### src/rtl/uart_defs.svh
// Shared UART definitions: data/baud/frame widths and receiver state encoding.
// Used by both the receiver and the transmitter of the UART pair.
// No logic; constants and types only.
`ifndef UART_DEFS_SVH
`define UART_DEFS_SVH

package uart_pkg;

    localparam int UART_DATA_SIZE       = 8;
    localparam int UART_BAUD_DIV_SIZE   = 16;
    localparam int UART_FRAME_BIT_COUNT = 4;

    // Receiver FSM encoding, kept as plain constants for legacy tools.
    typedef logic [2:0] type_uart_rx_states_e;

    localparam type_uart_rx_states_e UART_RX_IDLE      = 3'd0;
    localparam type_uart_rx_states_e UART_RX_START     = 3'd1;
    localparam type_uart_rx_states_e UART_RX_DATA      = 3'd2;
    localparam type_uart_rx_states_e UART_RX_STOP      = 3'd3;
    localparam type_uart_rx_states_e UART_RX_WAIT_IDLE = 3'd4;

endpackage

`endif

### src/rtl/uart_rx.sv
// UART receiver: 8N1/8N2 frames, mid-bit sampling with a programmable divider.
// Latency: valid_o rises 1 cycle after the last stop-bit sample (+2 sync cycles).
// Backpressure: one-byte holding register; a byte completing while it is full
// and not being consumed is dropped and overrun_o pulses.
//
// Ports:
//   clk, rst_n      clock, async active-low reset
//   rx_pin_i        serial line (async, idle high)
//   baud_div_i      clk cycles per bit (>= 4), sampled at every reload
//   two_stop_bits   1: check two stop bits, 0: one
//   ready_i         consumer takes rx_data_o when valid_o is high
//   rx_data_o       received byte, stable while valid_o
//   valid_o         rx_data_o holds an unconsumed byte
//   frame_err_o     1-cycle pulse: a stop bit sampled low
//   overrun_o       1-cycle pulse: byte dropped because holding reg was full
`include "uart_defs.svh"

module uart_rx
    import uart_pkg::*;
(
    input  logic                          clk,
    input  logic                          rst_n,
    input  logic                          rx_pin_i,
    input  logic [UART_BAUD_DIV_SIZE-1:0] baud_div_i,
    input  logic                          two_stop_bits,
    input  logic                          ready_i,
    output logic [UART_DATA_SIZE-1:0]     rx_data_o,
    output logic                          valid_o,
    output logic                          frame_err_o,
    output logic                          overrun_o
);

    logic                            rx_meta;
    logic                            rx_sync;
    type_uart_rx_states_e            state;
    logic [UART_BAUD_DIV_SIZE-1:0]   sample_cnt;
    logic [UART_FRAME_BIT_COUNT-1:0] bit_cnt;
    logic [UART_DATA_SIZE-1:0]       shifter;

    logic cnt_hit;
    logic last_stop;
    logic byte_done;
    logic stop_bad;

    // Two-flop synchronizer; resets to the idle (high) line level.
    always_ff @(posedge clk or negedge rst_n) begin
        if (!rst_n) begin
            rx_meta <= 1'b1;
            rx_sync <= 1'b1;
        end else begin
            rx_meta <= rx_pin_i;
            rx_sync <= rx_meta;
        end
    end

    assign cnt_hit   = (sample_cnt == UART_BAUD_DIV_SIZE'(1));
    // In STOP, bit_cnt counts stop bits already sampled high.
    assign last_stop = !two_stop_bits || (bit_cnt == UART_FRAME_BIT_COUNT'(1));
    assign byte_done = (state == UART_RX_STOP) && cnt_hit && rx_sync && last_stop;
    assign stop_bad  = (state == UART_RX_STOP) && cnt_hit && !rx_sync;

    always_ff @(posedge clk or negedge rst_n) begin
        if (!rst_n) begin
            state      <= UART_RX_IDLE;
            sample_cnt <= '0;
            bit_cnt    <= '0;
            shifter    <= '0;
        end else begin
            case (state)
                UART_RX_IDLE: begin
                    // Half a bit period lands the first sample mid start bit.
                    if (!rx_sync) begin
                        sample_cnt <= baud_div_i >> 1;
                        state      <= UART_RX_START;
                    end
                end
                UART_RX_START: begin
                    if (cnt_hit) begin
                        if (!rx_sync) begin
                            sample_cnt <= baud_div_i;
                            bit_cnt    <= '0;
                            state      <= UART_RX_DATA;
                        end else begin
                            state <= UART_RX_IDLE;
                        end
                    end else begin
                        sample_cnt <= sample_cnt - 1'b1;
                    end
                end
                UART_RX_DATA: begin
                    if (cnt_hit) begin
                        shifter    <= {rx_sync, shifter[UART_DATA_SIZE-1:1]};
                        sample_cnt <= baud_div_i;
                        if (bit_cnt == UART_FRAME_BIT_COUNT'(UART_DATA_SIZE - 1)) begin
                            bit_cnt <= '0;
                            state   <= UART_RX_STOP;
                        end else begin
                            bit_cnt <= bit_cnt + 1'b1;
                        end
                    end else begin
                        sample_cnt <= sample_cnt - 1'b1;
                    end
                end
                UART_RX_STOP: begin
                    if (cnt_hit) begin
                        if (!rx_sync) begin
                            state <= UART_RX_WAIT_IDLE;
                        end else if (last_stop) begin
                            state <= UART_RX_IDLE;
                        end else begin
                            bit_cnt    <= bit_cnt + 1'b1;
                            sample_cnt <= baud_div_i;
                        end
                    end else begin
                        sample_cnt <= sample_cnt - 1'b1;
                    end
                end
                UART_RX_WAIT_IDLE: begin
                    // Ride out a break: no new frame until the line returns high.
                    if (rx_sync) begin
                        state <= UART_RX_IDLE;
                    end
                end
                default: state <= UART_RX_IDLE;
            endcase
        end
    end

    // Holding register: a new byte is accepted only into an empty or
    // simultaneously drained slot, so rx_data_o never changes under valid_o.
    always_ff @(posedge clk or negedge rst_n) begin
        if (!rst_n) begin
            rx_data_o   <= '0;
            valid_o     <= 1'b0;
            frame_err_o <= 1'b0;
            overrun_o   <= 1'b0;
        end else begin
            frame_err_o <= stop_bad;
            overrun_o   <= byte_done && valid_o && !ready_i;
            if (byte_done && (!valid_o || ready_i)) begin
                rx_data_o <= shifter;
                valid_o   <= 1'b1;
            end else if (ready_i) begin
                valid_o <= 1'b0;
            end
        end
    end

endmodule

### config.mk
export PLATFORM = asap7
export DESIGN_NAME = uart_rx
export DESIGN_NICKNAME = d
export VERILOG_FILES = /design/src/rtl/uart_rx.sv
export VERILOG_INCLUDE_DIRS = /design/src /design/src/rtl
export SDC_FILE = /design/constraint.sdc
export NUM_CORES = 1
export LEC_CHECK = 0
export BUFFER_PORTS_ARGS = -buffer_cell BUFx2_ASAP7_75t_R
export CAP_MARGIN = 5
export CORE_ASPECT_RATIO = 1.75
export CORE_MARGIN = 0.75
export CORE_UTILIZATION = 59
export CORNER = TC
export CTS_CLUSTER_DIAMETER = 25
export DETAILED_ROUTE_END_ITERATION = 10
export PLACE_DENSITY = 0.89
export SYNTH_ARGS = -nofsm -noshare
export SYNTH_HDL_FRONTEND = slang
export SYNTH_SLANG_ARGS = --single-unit
export TNS_END_PERCENT = 100
### constraint.sdc
# times in ps, capacitances in fF
create_clock -name clk -period 350 [get_ports clk]
set_clock_uncertainty 20 [all_clocks]
set_input_delay 35 -clock clk [delete_from_list [all_inputs] [get_ports clk]]
set_output_delay 35 -clock clk [all_outputs]
set_load 1 [all_outputs]
# Word-level counts from Yosys, hierarchy flattened
# Cells that the tools add are included.
# Widths: inputs -> output; s select.
# word_totals
reg_bits,44
inputBits,21
output_inout_bits,11
word_cells,81
# classes
addsub,2
n_eq_ne,20
n_mux,28
n_reduce_logical,21
# ops
operator,n
$mux 16,7
$pmux 16 s4,1
$mux 4,7
$mux 3,8
$ne 2x2->1 const B,9
$eq 16x1->1 const B,1
$sub 16x1->16 const B,1
$pmux 3 s5,1
$reduce_and 7->1,2
$ne 3x3->1 const B,4
$pmux 4 s3,1
$logic_and 1x1->1,7
$eq 3x2->1 const B,2
$reduce_and 5->1,1
$add 4x1->4 const B,1
$eq 4x1->1 const B,1
$eq 4x3->1 const B,1
$logic_not 1->1,4
$reduce_bool 4->1,1
$eq 3x1->1 const B,1
$eq 3x3->1 const B,1
$logic_not 3->1,1
$reduce_bool 3->1,1
$logic_or 1x1->1,2
other kinds (4),5

# Logic depth before layout (Yosys ltp)
# Gate-level depths: netlist of run 1.
# depth
word_depth,6
depth_mapped,8
mapped_depth_nobuf,6

# Worst setup path before layout of run 1
# Ideal clock, no wire load.
# synth_path
path_kind,reg2reg
startpoint,register sample_cnt[8]
endpoint,register bit_cnt[2]
setup_ps,28.1
arrival_ps,266.1
required_time_ps,301.9
slack_ps,35.8
stages_incl_launch_ff,8
n_path_buf,1
period_less_slack_ps,314.2
cell_sequence,DFFASRHQNx1 -> AND4x2 -> AND2x2 -> AND5x1 -> BUFx3 -> AND4x1 -> OAI21x1 -> OAI21x1
# synth_via
elab_chain_cells,3
elab_cells_between_ends,5
classes_between,4 x eq/ne; 1 x reduce/logical
# synth_rtl
element,line,text
"start, declared",uart_rx.sv:36,logic [UART_BAUD_DIV_SIZE-1:0] sample_cnt;
"start signal, assigned",uart_rx.sv:73,sample_cnt <= baud_div_i >> 1;
"start signal, assigned",uart_rx.sv:80,sample_cnt <= baud_div_i;
"start signal, assigned",uart_rx.sv:87,sample_cnt <= sample_cnt - 1'b1;
$eq 16x1->1 *,uart_rx.sv:56,assign cnt_hit = (sample_cnt == UART_BAUD_DIV_SIZE'(1));
$ne 2x2->1 (no line),--,
$reduce_and 7->1 (no line) *,--,
"end signal, assigned",uart_rx.sv:98,bit_cnt <= bit_cnt + 1'b1;
"end signal, assigned",uart_rx.sv:111,bit_cnt <= bit_cnt + 1'b1;
"end, declared",uart_rx.sv:37,logic [UART_FRAME_BIT_COUNT-1:0] bit_cnt;
# Every way passes the cells marked *; elsewhere a longest branch is shown, timed or not.
# A chain may end at the register's enable or synchronous reset.

# Final worst setup path of run 1
# layout_path
startpoint,register rx_sync
endpoint,register sample_cnt[13]
# layout_via
elab_chain_cells,2
elab_cells_between_ends,4
classes_between,3 x eq/ne; 1 x reduce/logical
# layout_rtl
element,line,text
"start, declared",uart_rx.sv:34,logic rx_sync;
"start signal, assigned",uart_rx.sv:52,rx_sync <= rx_meta;
$ne 3x3->1 (no line) / $ne 2x2->1 (equally long branches),--,
$reduce_and 5->1 (no line) *,--,
# Marked as above.

==> flow_summary.ini, run 1 <==
[worst_setup_path]
arrival_ps = 360
max_stage_delay_ps = 84
crit_path_max_fanout = 16
r2r-end = sample_cnt[13]
worst_path_max_delay_cell = DFFASRHQNx1
cp.required_ps = 374
worstRegToRegCells = 8
critPathLaunchType = flop
path_class = flop to flop
r2r_slack_ps = 14
cp-end-kind = flop
cp_top_family = compound AO/OA/AOI/OAI gates
crit_path_frequent_cell = AOI21x1
cp_cell_sequence = INVx1 -> OA211x2 -> OA21x2 -> AOI21x1 -> BUFx6f -> BUFx3 -> AOI21x1 -> AO21x1
critPathBufInv = 3
crit_path_start = rx_sync
rr_startpoint = rx_sync

[yosys]
ys_seq_elements = 44
netlist_top_cells_count = DFFASRHQNx1, INVx1, AO21x1
netlist_area_um2 = 39.6
synthArstFlopShare_pct = 100
seq_area_frac_synth_pct = 42.1
synth_most_common_cell = DFFASRHQNx1
yosysWarningCount = 1
syn_inst = 289
synth_cell_types = 37
avgSynthCellArea_um2 = 0.137
synthTopCellsByArea = DFFASRHQNx1, AO21x1, AOI21x1, AND3x1, INVx1
synth_ff_type = DFFASRHQNx1
synth_top_area_share_pct = 42.1
synth_top_area_cell = DFFASRHQNx1

[pwr]
power-per-cell-area_nw_per_um2 = 4780
irDropWorstVdd_v = 0.00150
power_w = 0.000231
leakagePower_nw = 43.9

[routing]
ant_nets = 0
drt_iter0_drc = 81
routedWlPerCell_um = 1.65
first_pass_iters = 3
vias_per_cell = 6.46
num_vias = 3016
routed_wl_um = 772
drc_errors = 0

[final_layout]
final-seq-area_um2 = 16.7
layout-drive-gt1-share_pct = 34.4
antenna_cells = 0
area_growth_pct = 22.0
multiInputGateArea_um2 = 19.6
fillers = 333
fin_nets = 409

[placed_design]
place_congestion = 0.536
dp_hpwl_um = 588
dp_worst_setup_slack_ps = 14.2
port_buffers = 31

[grt]
grtUsagem4_pct = 2.18
grt_max_degree = 45
grt_use_m2_pct = 19.3
grt_overflow = 0
first_global_vias = 3008
grt_use_total_pct = 10.7
grt_pass1_wl_um = 1290
busiest_layer = M3
grtUsagem3_pct = 26.5

[run]
cap_violations = 0

[clocking]
cts.sinks = 44
h-tree-depth = 2
clk_path_buf_depth = 2
clk_latency_ps = 56
cts.clk_slew.worst_paths_ps = 37
cts-root-buf = BUFx2
cts_buffers = 5
cts_tree = built

[die]
die_y_um = 12.3
core_area_um2 = 64.8
rows = 39
die_area_um2 = 95.0
start_util_pct = 61.2
fp.dieW_um = 7.70
ioPinCount = 32

[hold_path]
hold_path_class = input port to asynchronous set/reset pin

[sta]
finalSetupViolCount = 0
max_freq_mhz = 2970
rsz0062_at_grt = no
slew_headroom_pct = 35.4
worst_pin_slew_ps = 207
slew_violations = 0
period_share_pct = 96.1
final_hold_viol_count = 0
setup-tns-final_ps = 0
setup_ws_ps = 13.7
min_period_ps = 336

[status]
status = finished clean
-- how the worst max path moves through the flow --
stage | end | slack (ps) | depth (start not counted)
6_report | sample_cnt[13] | 14 | 8
5_1_grt | sample_cnt[13] | 5 | 8
4_1_cts | sample_cnt[13] | 6 | 8
3_5_place_dp | sample_cnt[13] | 14 | 8
3_3_place_gp | sample_cnt[13] | 17 | 8
2_1_floorplan | bit_cnt[2] | 36 | 7
-- power by group --
part	total, W	internal [W]	switching (W)
Sequential	0.000113	0.000111	0.00000192
Clock	0.0000950	0.0000479	0.0000471
Combinational	0.0000231	0.00000992	0.0000132
-- registers in the layout (all words and copies together) (netlist names) --
signal / cells
rx_sync: 1
sample_cnt: 16
shifter: 8
valid_o: 1
overrun_o: 1
frame_err_o: 1
rx_data_o: 8
state: 3
rx_meta: 1
bit_cnt: 4
-- area by class of cell --
type	instances	area share (%)
Multi-Input combinational cell	190	40.6
Sequential cell	44	34.5
Timing Repair Buffer	67	10.9
Tap cell	78	4.70
Tie cell	44	3.98
Inverter	36	3.38
Clock buffer	8	1.96
-- metal layers --
metal | part of all wire (%) | up-vias | routed length [um]
M1 | - | 1155 | -
M3 | 60 | 171 | 466
M6 | 0 | 0 | 0
M7 | 0 | - | 0
M4 | 7.8 | 35 | 60
M2 | 29 | 1655 | 222
M5 | 2.8 | 0 | 22
-- cells in the final DEF, fill, tap and decap left out, types with 3 or more instances in the layout --
cell | netlist | layout
NOR2x1 | 9 | 9
INVx1 | 34 | 34
AND4x1 | 9 | 8
AO32x1 | 4 | 4
OR2x2 | 9 | 9
AO21x2 | 4 | 4
AND4x2 | 3 | 4
BUFx2 | 6 | 53
OA211x2 | 5 | 5
AND2x2 | 16 | 16
OA21x2 | 13 | 13
AOI21x1 | 21 | 21
NAND2x1 | 12 | 12
TIEHIx1 | 1 | 44
DFFASRHQNx1 | 44 | 44
AO221x1 | 3 | 3
BUFx3 | 8 | 17
AO21x1 | 29 | 29
OR3x1 | 8 | 8
OAI21x1 | 9 | 9
AND3x1 | 18 | 18
-- repair_timing --
| item | 4_1_cts | 5_1_grt |
|---|---|---|
| setup buffers | 0 | 2 |
| hold buffers | 17 | 0 |
| endpoints found under the setup margin | 0 | 3 |
| resized for setup | 0 | 1 |
| endpoints found under the hold margin | 54 | 0 |
-- stage by stage --
| step | utilization [%] | cell area (um2) | hold WS, ps | instances |
|---|---|---|---|---|
| after floorplan | - | 41.5 | -11.7 | 332 |
| after global placement | 70.9 | 46.0 | 20.4 | 440 |
| after detailed placement | 70.9 | 46.0 | 20.5 | 440 |
| after CTS | 74.3 | 48.2 | 1.70 | 465 |
| after global routing | 74.6 | 48.3 | 1.08 | 467 |
| final | 74.6 | 48.3 | 1.03 | 467 |
-- cells by family after synthesis --
group                  count (synthesis)  share of synthesized area [%]
and+or+nand+nor                       94                           23.1
DFF                                   44                           42.1
AOI/OAI and AO/OA                     96                           26.3
other                                  1                          0.110
buffers and inverters                 54                           8.39
Power figures use the tool's default switching activity.
==> run 2: changes to the inputs <==
clock period = 340 ps   (was 350 ps; I/O delays follow)
==> run 2 against run 1 <==
  * Sequential power hardly changed
  * Maximum frequency is 1.6% higher
  * Via count is 0.36% lower
  * Non-clock buffer count is 5 higher
  * Flip-flop and latch count stayed put
  * Worst setup slack worse by 4.6 ps
  * Power is 4.0% lower
  * Final area is 0.15% higher
  * Register-to-register slack worse by 5 ps
  * Combinational power is 6% higher
  * Critical path type unchanged
  * Critical endpoint is now sample_cnt[12]
  * Largest power group unchanged
==> flow_summary.ini, run 2 (synthesized netlist as in run 1, its figures left out) <==
[die]
die_y_um = 12.3
ioPinCount = 32
start_util_pct = 61.2
core_area_um2 = 64.8
rows = 39
die_area_um2 = 95.0
fp.dieW_um = 7.70

[grt]
grt_pass1_wl_um = 1300
first_global_vias = 3054
grt_use_total_pct = 10.8
grt_max_degree = 45
grt_overflow = 0

[final_layout]
fin_nets = 414
final_area_um2 = 48.4
area_growth_pct = 22.1
fillers = 342
regMostFlops = sample_cnt
antenna_cells = 0
reg_top3 = sample_cnt x16, rx_data_o x8, shifter x8
layout_common_cells = BUFx2, DFFASRHQNx1, TIEHIx1
layout-drive-gt1-share_pct = 35.0
largest_reg_flops = 16
final_common_cell = BUFx2

[routing]
vias_per_cell = 6.37
wl_m2_um = 220
wl_m4_um = 63
drt_iter0_drc = 92
drc_errors = 0
first_pass_iters = 3
wl_m3_um = 461
ant_nets = 0
routedWlPerCell_um = 1.62
num_vias = 3005
routed_wl_um = 765

[sta]
period_share_pct = 97.3
max_freq_mhz = 3020
worst_pin_slew_ps = 194
final_hold_viol_count = 0
min_period_ps = 331
setup_ws_ps = 9.13
hold_slack_ps = 3.96
slew_headroom_pct = 39.4
finalSetupViolCount = 0
setup-tns-final_ps = 0
slew_violations = 0
rsz0062_at_grt = no

[worst_setup_path]
rr_startpoint = sample_cnt[0]
cp.required_ps = 360
worstRegToRegCells = 8
r2r-end = sample_cnt[12]
cp-end-kind = flop
arrival_ps = 351
r2r_slack_ps = 9
path_class = flop to flop
critPathLaunchType = flop
crit_path_max_fanout = 11

[hold_path]
holdPathEnd = rx_meta
hold_path_class = input port to flop
min-delay-start = rx_pin_i
hold_depth = 4

[clocking]
clk_path_buf_depth = 2
cts.clk_slew.worst_paths_ps = 40
cts_buffers = 5
post_cts_resized = 0
cts-root-buf = BUFx2
cts.sinks = 44
clk_latency_ps = 56
cts_tree = built
h-tree-depth = 2

[pwr]
irDropWorstVdd_v = 0.00172
power-per-cell-area_nw_per_um2 = 4580
power_frac_comb_pct = 11.1
p_int_w = 0.000156
seqPwrFrac_pct = 52.3
clockPowerShare_pct = 36.7
leakagePower_nw = 43.8
p_sw_share_pct = 29.6
switchingPower_w = 0.0000657

[placed_design]
place_congestion = 0.518
port_buffers = 31
dp_hpwl_um = 570
placed_cell_area_um2 = 46.2
dp_worst_setup_slack_ps = 19.7

[status]
status = finished clean

[run]
cap_violations = 0
run 2: cell count changes in the layout (fill, tap and decap cells not counted), sizes merged:
cell | before | now
INV | 36 | 37
BUF | 75 | 79
run 2: timing repair:
item	in CTS	in global routing
hold endpoints to repair	54	3
setup buffers	0	0
hold buffers	18	3
run 2: worst max-delay path by stage:
stage                              from              to  slack (ps)  cells past startpoint
after floorplan           sample_cnt[8]      bit_cnt[2]          26                      7
after global placement    sample_cnt[0]      bit_cnt[2]          24                      7
after detailed placement  sample_cnt[1]  sample_cnt[10]          20                      6
after CTS                 sample_cnt[1]  sample_cnt[10]          11                      6
after global routing      sample_cnt[0]  sample_cnt[12]           2                      8
final                     sample_cnt[0]  sample_cnt[12]           9                      8
run 2: cell type report:
| cell class | count | area (um2) | area share, % |
|---|---|---|---|
| clock buffers | 7 | 0.642 | 1.32 |
| tie cells | 44 | 1.92 | 3.97 |
| multi-input cells | 190 | 19.6 | 40.5 |
| repair buffers | 72 | 5.60 | 11.6 |
| clock inverters | 1 | 0.0729 | 0.151 |
| flip-flops and latches | 44 | 16.7 | 34.4 |
| inverters | 36 | 1.63 | 3.37 |
| well taps | 78 | 2.27 | 4.70 |
run 2: worst max-delay path, stage by stage (launching register included):
cell and delay, ps:
DFFASRHQNx1 81, INVx2 20, AND4x2 44, AND4x2 43, BUFx3 33, AO21x1 26, NAND2x1 12, AOI22x1 15
BUFx2 20
run 2: per-layer routing:
| metal | GRT usage, % | share of wire, % | vias up |
|---|---|---|---|
| M1 | - | - | 1165 |
| M2 | 19.5 | 29 | 1622 |
| M3 | 26.8 | 60 | 195 |
| M4 | 2.14 | 8.2 | 23 |
| M5 | 3.06 | 2.5 | 0 |
| M6 | 0 | 0 | 0 |
| M7 | 0 | 0 | - |
run 2: stage by stage:
stage / utilization (%) / instances / total power [W]
3_5_place_dp: 71.2 / 443 / 0.000141
3_3_place_gp: 71.2 / 443 / 0.000140
2_1_floorplan: - / 332 / 0.000131
4_1_cts: 74.4 / 469 / 0.000222
5_1_grt: 74.7 / 472 / 0.000229
6_report: 74.7 / 472 / 0.000222
run 2: power groups by stage:
| stage | clock network (W) | registers, W | logic, W |
|---|---|---|---|
| 2_1_floorplan | 0 | 0.000121 | 0.0000102 |
| 3_3_place_gp | 0 | 0.000120 | 0.0000200 |
| 3_5_place_dp | 0 | 0.000120 | 0.0000203 |
| 4_1_cts | 0.0000828 | 0.000116 | 0.0000236 |
| 5_1_grt | 0.0000864 | 0.000116 | 0.0000261 |
| 6_report | 0.0000814 | 0.000116 | 0.0000246 |
==> run 3: changes to the inputs <==
==> constraint.sdc (replaced) <==
# times in ps, capacitances in fF
create_clock -name clk -period 340 [get_ports clk]
set_clock_uncertainty 20 [all_clocks]
set_input_delay 68 -clock clk [delete_from_list [all_inputs] [get_ports clk]]
set_output_delay 68 -clock clk [all_outputs]
set_load 1 [all_outputs]
==> run 3 against run 2 <==
  * Count of clock-buffer cells in the layout did not move
  * Register-to-register slack better by 2 ps
  * Non-clock buffer count down 19
  * Final area is 2.9% lower
  * Global-route usage fell by 0.29 points
  * Utilization decreased by 2.1 points
  * Flip-flop and latch count unchanged
  * Critical path type unchanged
  * Critical path depth decreased by 2
  * Die area is the same
==> flow_summary.ini, run 3 (synthesized netlist as in run 1, its figures left out) <==
[clocking]
cts.sinks = 44
cts.clk_slew.worst_paths_ps = 40
post_cts_resized = 0
h-tree-depth = 2
clk_path_buf_depth = 2
clk_latency_ps = 57
cts_tree = built
cts-root-buf = BUFx2
cts_buffers = 5

[routing]
vias_per_cell = 6.42
ant_nets = 0
num_vias = 2910
drc_errors = 0
routedWlPerCell_um = 1.63
first_pass_iters = 3
routed_wl_um = 739
drt_iter0_drc = 72

[worst_setup_path]
arrival_ps = 350
cp_cell_sequence = AND5x2 -> AND4x1 -> AND3x4 -> AO21x1 -> AO221x1 -> AO22x2
cp-end-kind = flop
path_class = flop to flop
critPathLaunchType = flop
cp.required_ps = 361
max_stage_delay_ps = 80
crit_path_max_fanout = 8
worst_path_max_delay_cell = DFFASRHQNx1

[sta]
hold_slack_ps = 9.11
worst_pin_slew_ps = 197
slew_violations = 0
min_period_ps = 329
setup-tns-final_ps = 0
rsz0062_at_grt = no
slew_headroom_pct = 38.4
max_freq_mhz = 3040
finalSetupViolCount = 0
final_hold_viol_count = 0
setup_ws_ps = 10.9
period_share_pct = 96.8

[final_layout]
largest_reg_flops = 16
area_growth_pct = 18.6
layout-drive-gt1-share_pct = 31.7
antenna_cells = 0
reg_top3 = sample_cnt x16, rx_data_o x8, shifter x8
post-route-util_pct = 72.6
fin_nets = 395
layout_common_cells = DFFASRHQNx1, TIEHIx1, BUFx2
regMostFlops = sample_cnt

[pwr]
p_int_w = 0.000154
seqPwrFrac_pct = 53.1
p_sw_share_pct = 29.7
power-per-cell-area_nw_per_um2 = 4650
power_frac_comb_pct = 9.6
leakagePower_nw = 42.4
irDropWorstVdd_v = 0.00171
power_w = 0.000219
clockPowerShare_pct = 37.3
switchingPower_w = 0.0000650

[grt]
first_global_vias = 2960
grt_overflow = 0
grt_max_degree = 45
grt_use_total_pct = 10.5
grt_pass1_wl_um = 1270

[placed_design]
place_congestion = 0.518
dp_worst_setup_slack_ps = 19.7
dp_hpwl_um = 570
port_buffers = 31

[die]
die_y_um = 12.3
ioPinCount = 32
core_area_um2 = 64.8
rows = 39
die_area_um2 = 95.0
fp.dieW_um = 7.70
start_util_pct = 61.2

[hold_path]
hold_path_class = input port to flop

[run]
cap_violations = 0

[status]
status = finished clean
==> run 3: changes by cell type in the layout (fill, tap and decap cells not counted), sizes merged <==
cell  change
BUF      -19
==> run 3: routing by layer <==
layer | routed length (um) | GRT usage [%] | up-vias
M5 | 26 | 3.42 | 0
M2 | 217 | 19.1 | 1595
M7 | 0 | 0 | -
M3 | 442 | 25.6 | 162
M6 | 0 | 0 | 0
M4 | 53 | 2.05 | 26
M1 | - | - | 1127
==> run 3: worst max-delay path: cells and delay by family (launching register included) <==
family,cells,cell delay (ps)
flip-flops,1,80
AO/OA/AOI/OAI,3,67
AND/OR/NAND/NOR,3,146
==> run 3: what timing repair did <==
| item | 4_1_cts | 5_1_grt |
|---|---|---|
| hold buffers | 1 | 1 |
| setup buffers | 0 | 0 |
| endpoints found under the hold margin | 1 | 1 |
==> run 3: path summary, 6_finish.rpt <==
| check | startpoint | slack [ps] | end | cells after the start |
|---|---|---|---|---|
| max in group asynchronous | rst_n | 195 | rx_sync | 1 |
| min in group asynchronous | rst_n | 26 | overrun_o | 1 |
| worst max-delay path | sample_cnt[3] | 11 | sample_cnt[10] | 6 |
| worst max register to register | sample_cnt[3] | 11 | sample_cnt[10] | 6 |
| worst min-delay path | baud_div_i[6] | 9 | sample_cnt[5] | 3 |
| worst min register to register | rx_meta | 27 | rx_sync | 1 |
==> run 3: power groups by stage <==
stage	clock (W)	sequential, W	combinational [W]
after floorplan	0	0.000121	0.0000102
final	0.0000816	0.000116	0.0000211
after detailed placement	0	0.000120	0.0000203
after CTS	0.0000828	0.000116	0.0000206
after global routing	0.0000865	0.000116	0.0000225
after global placement	0	0.000120	0.0000200
==> run 3: area by class of cell <==
type                    count  area, um2
well taps                  78       2.27
tie cells                  44       1.92
multi-input cells         190       19.6
fillers                   352       17.8
inverters                  36       1.63
clock inverters             1     0.0729
flip-flops and latches     44       16.7
repair buffers             53       4.21
clock buffers               7      0.642
==> run 3: metrics by stage <==
stage               instances  area [um2]
floorplan                 332        41.5
global placement          443        46.2
detailed placement        443        46.2
CTS                       452        47.0
global route              453        47.0
finish                    453        47.0
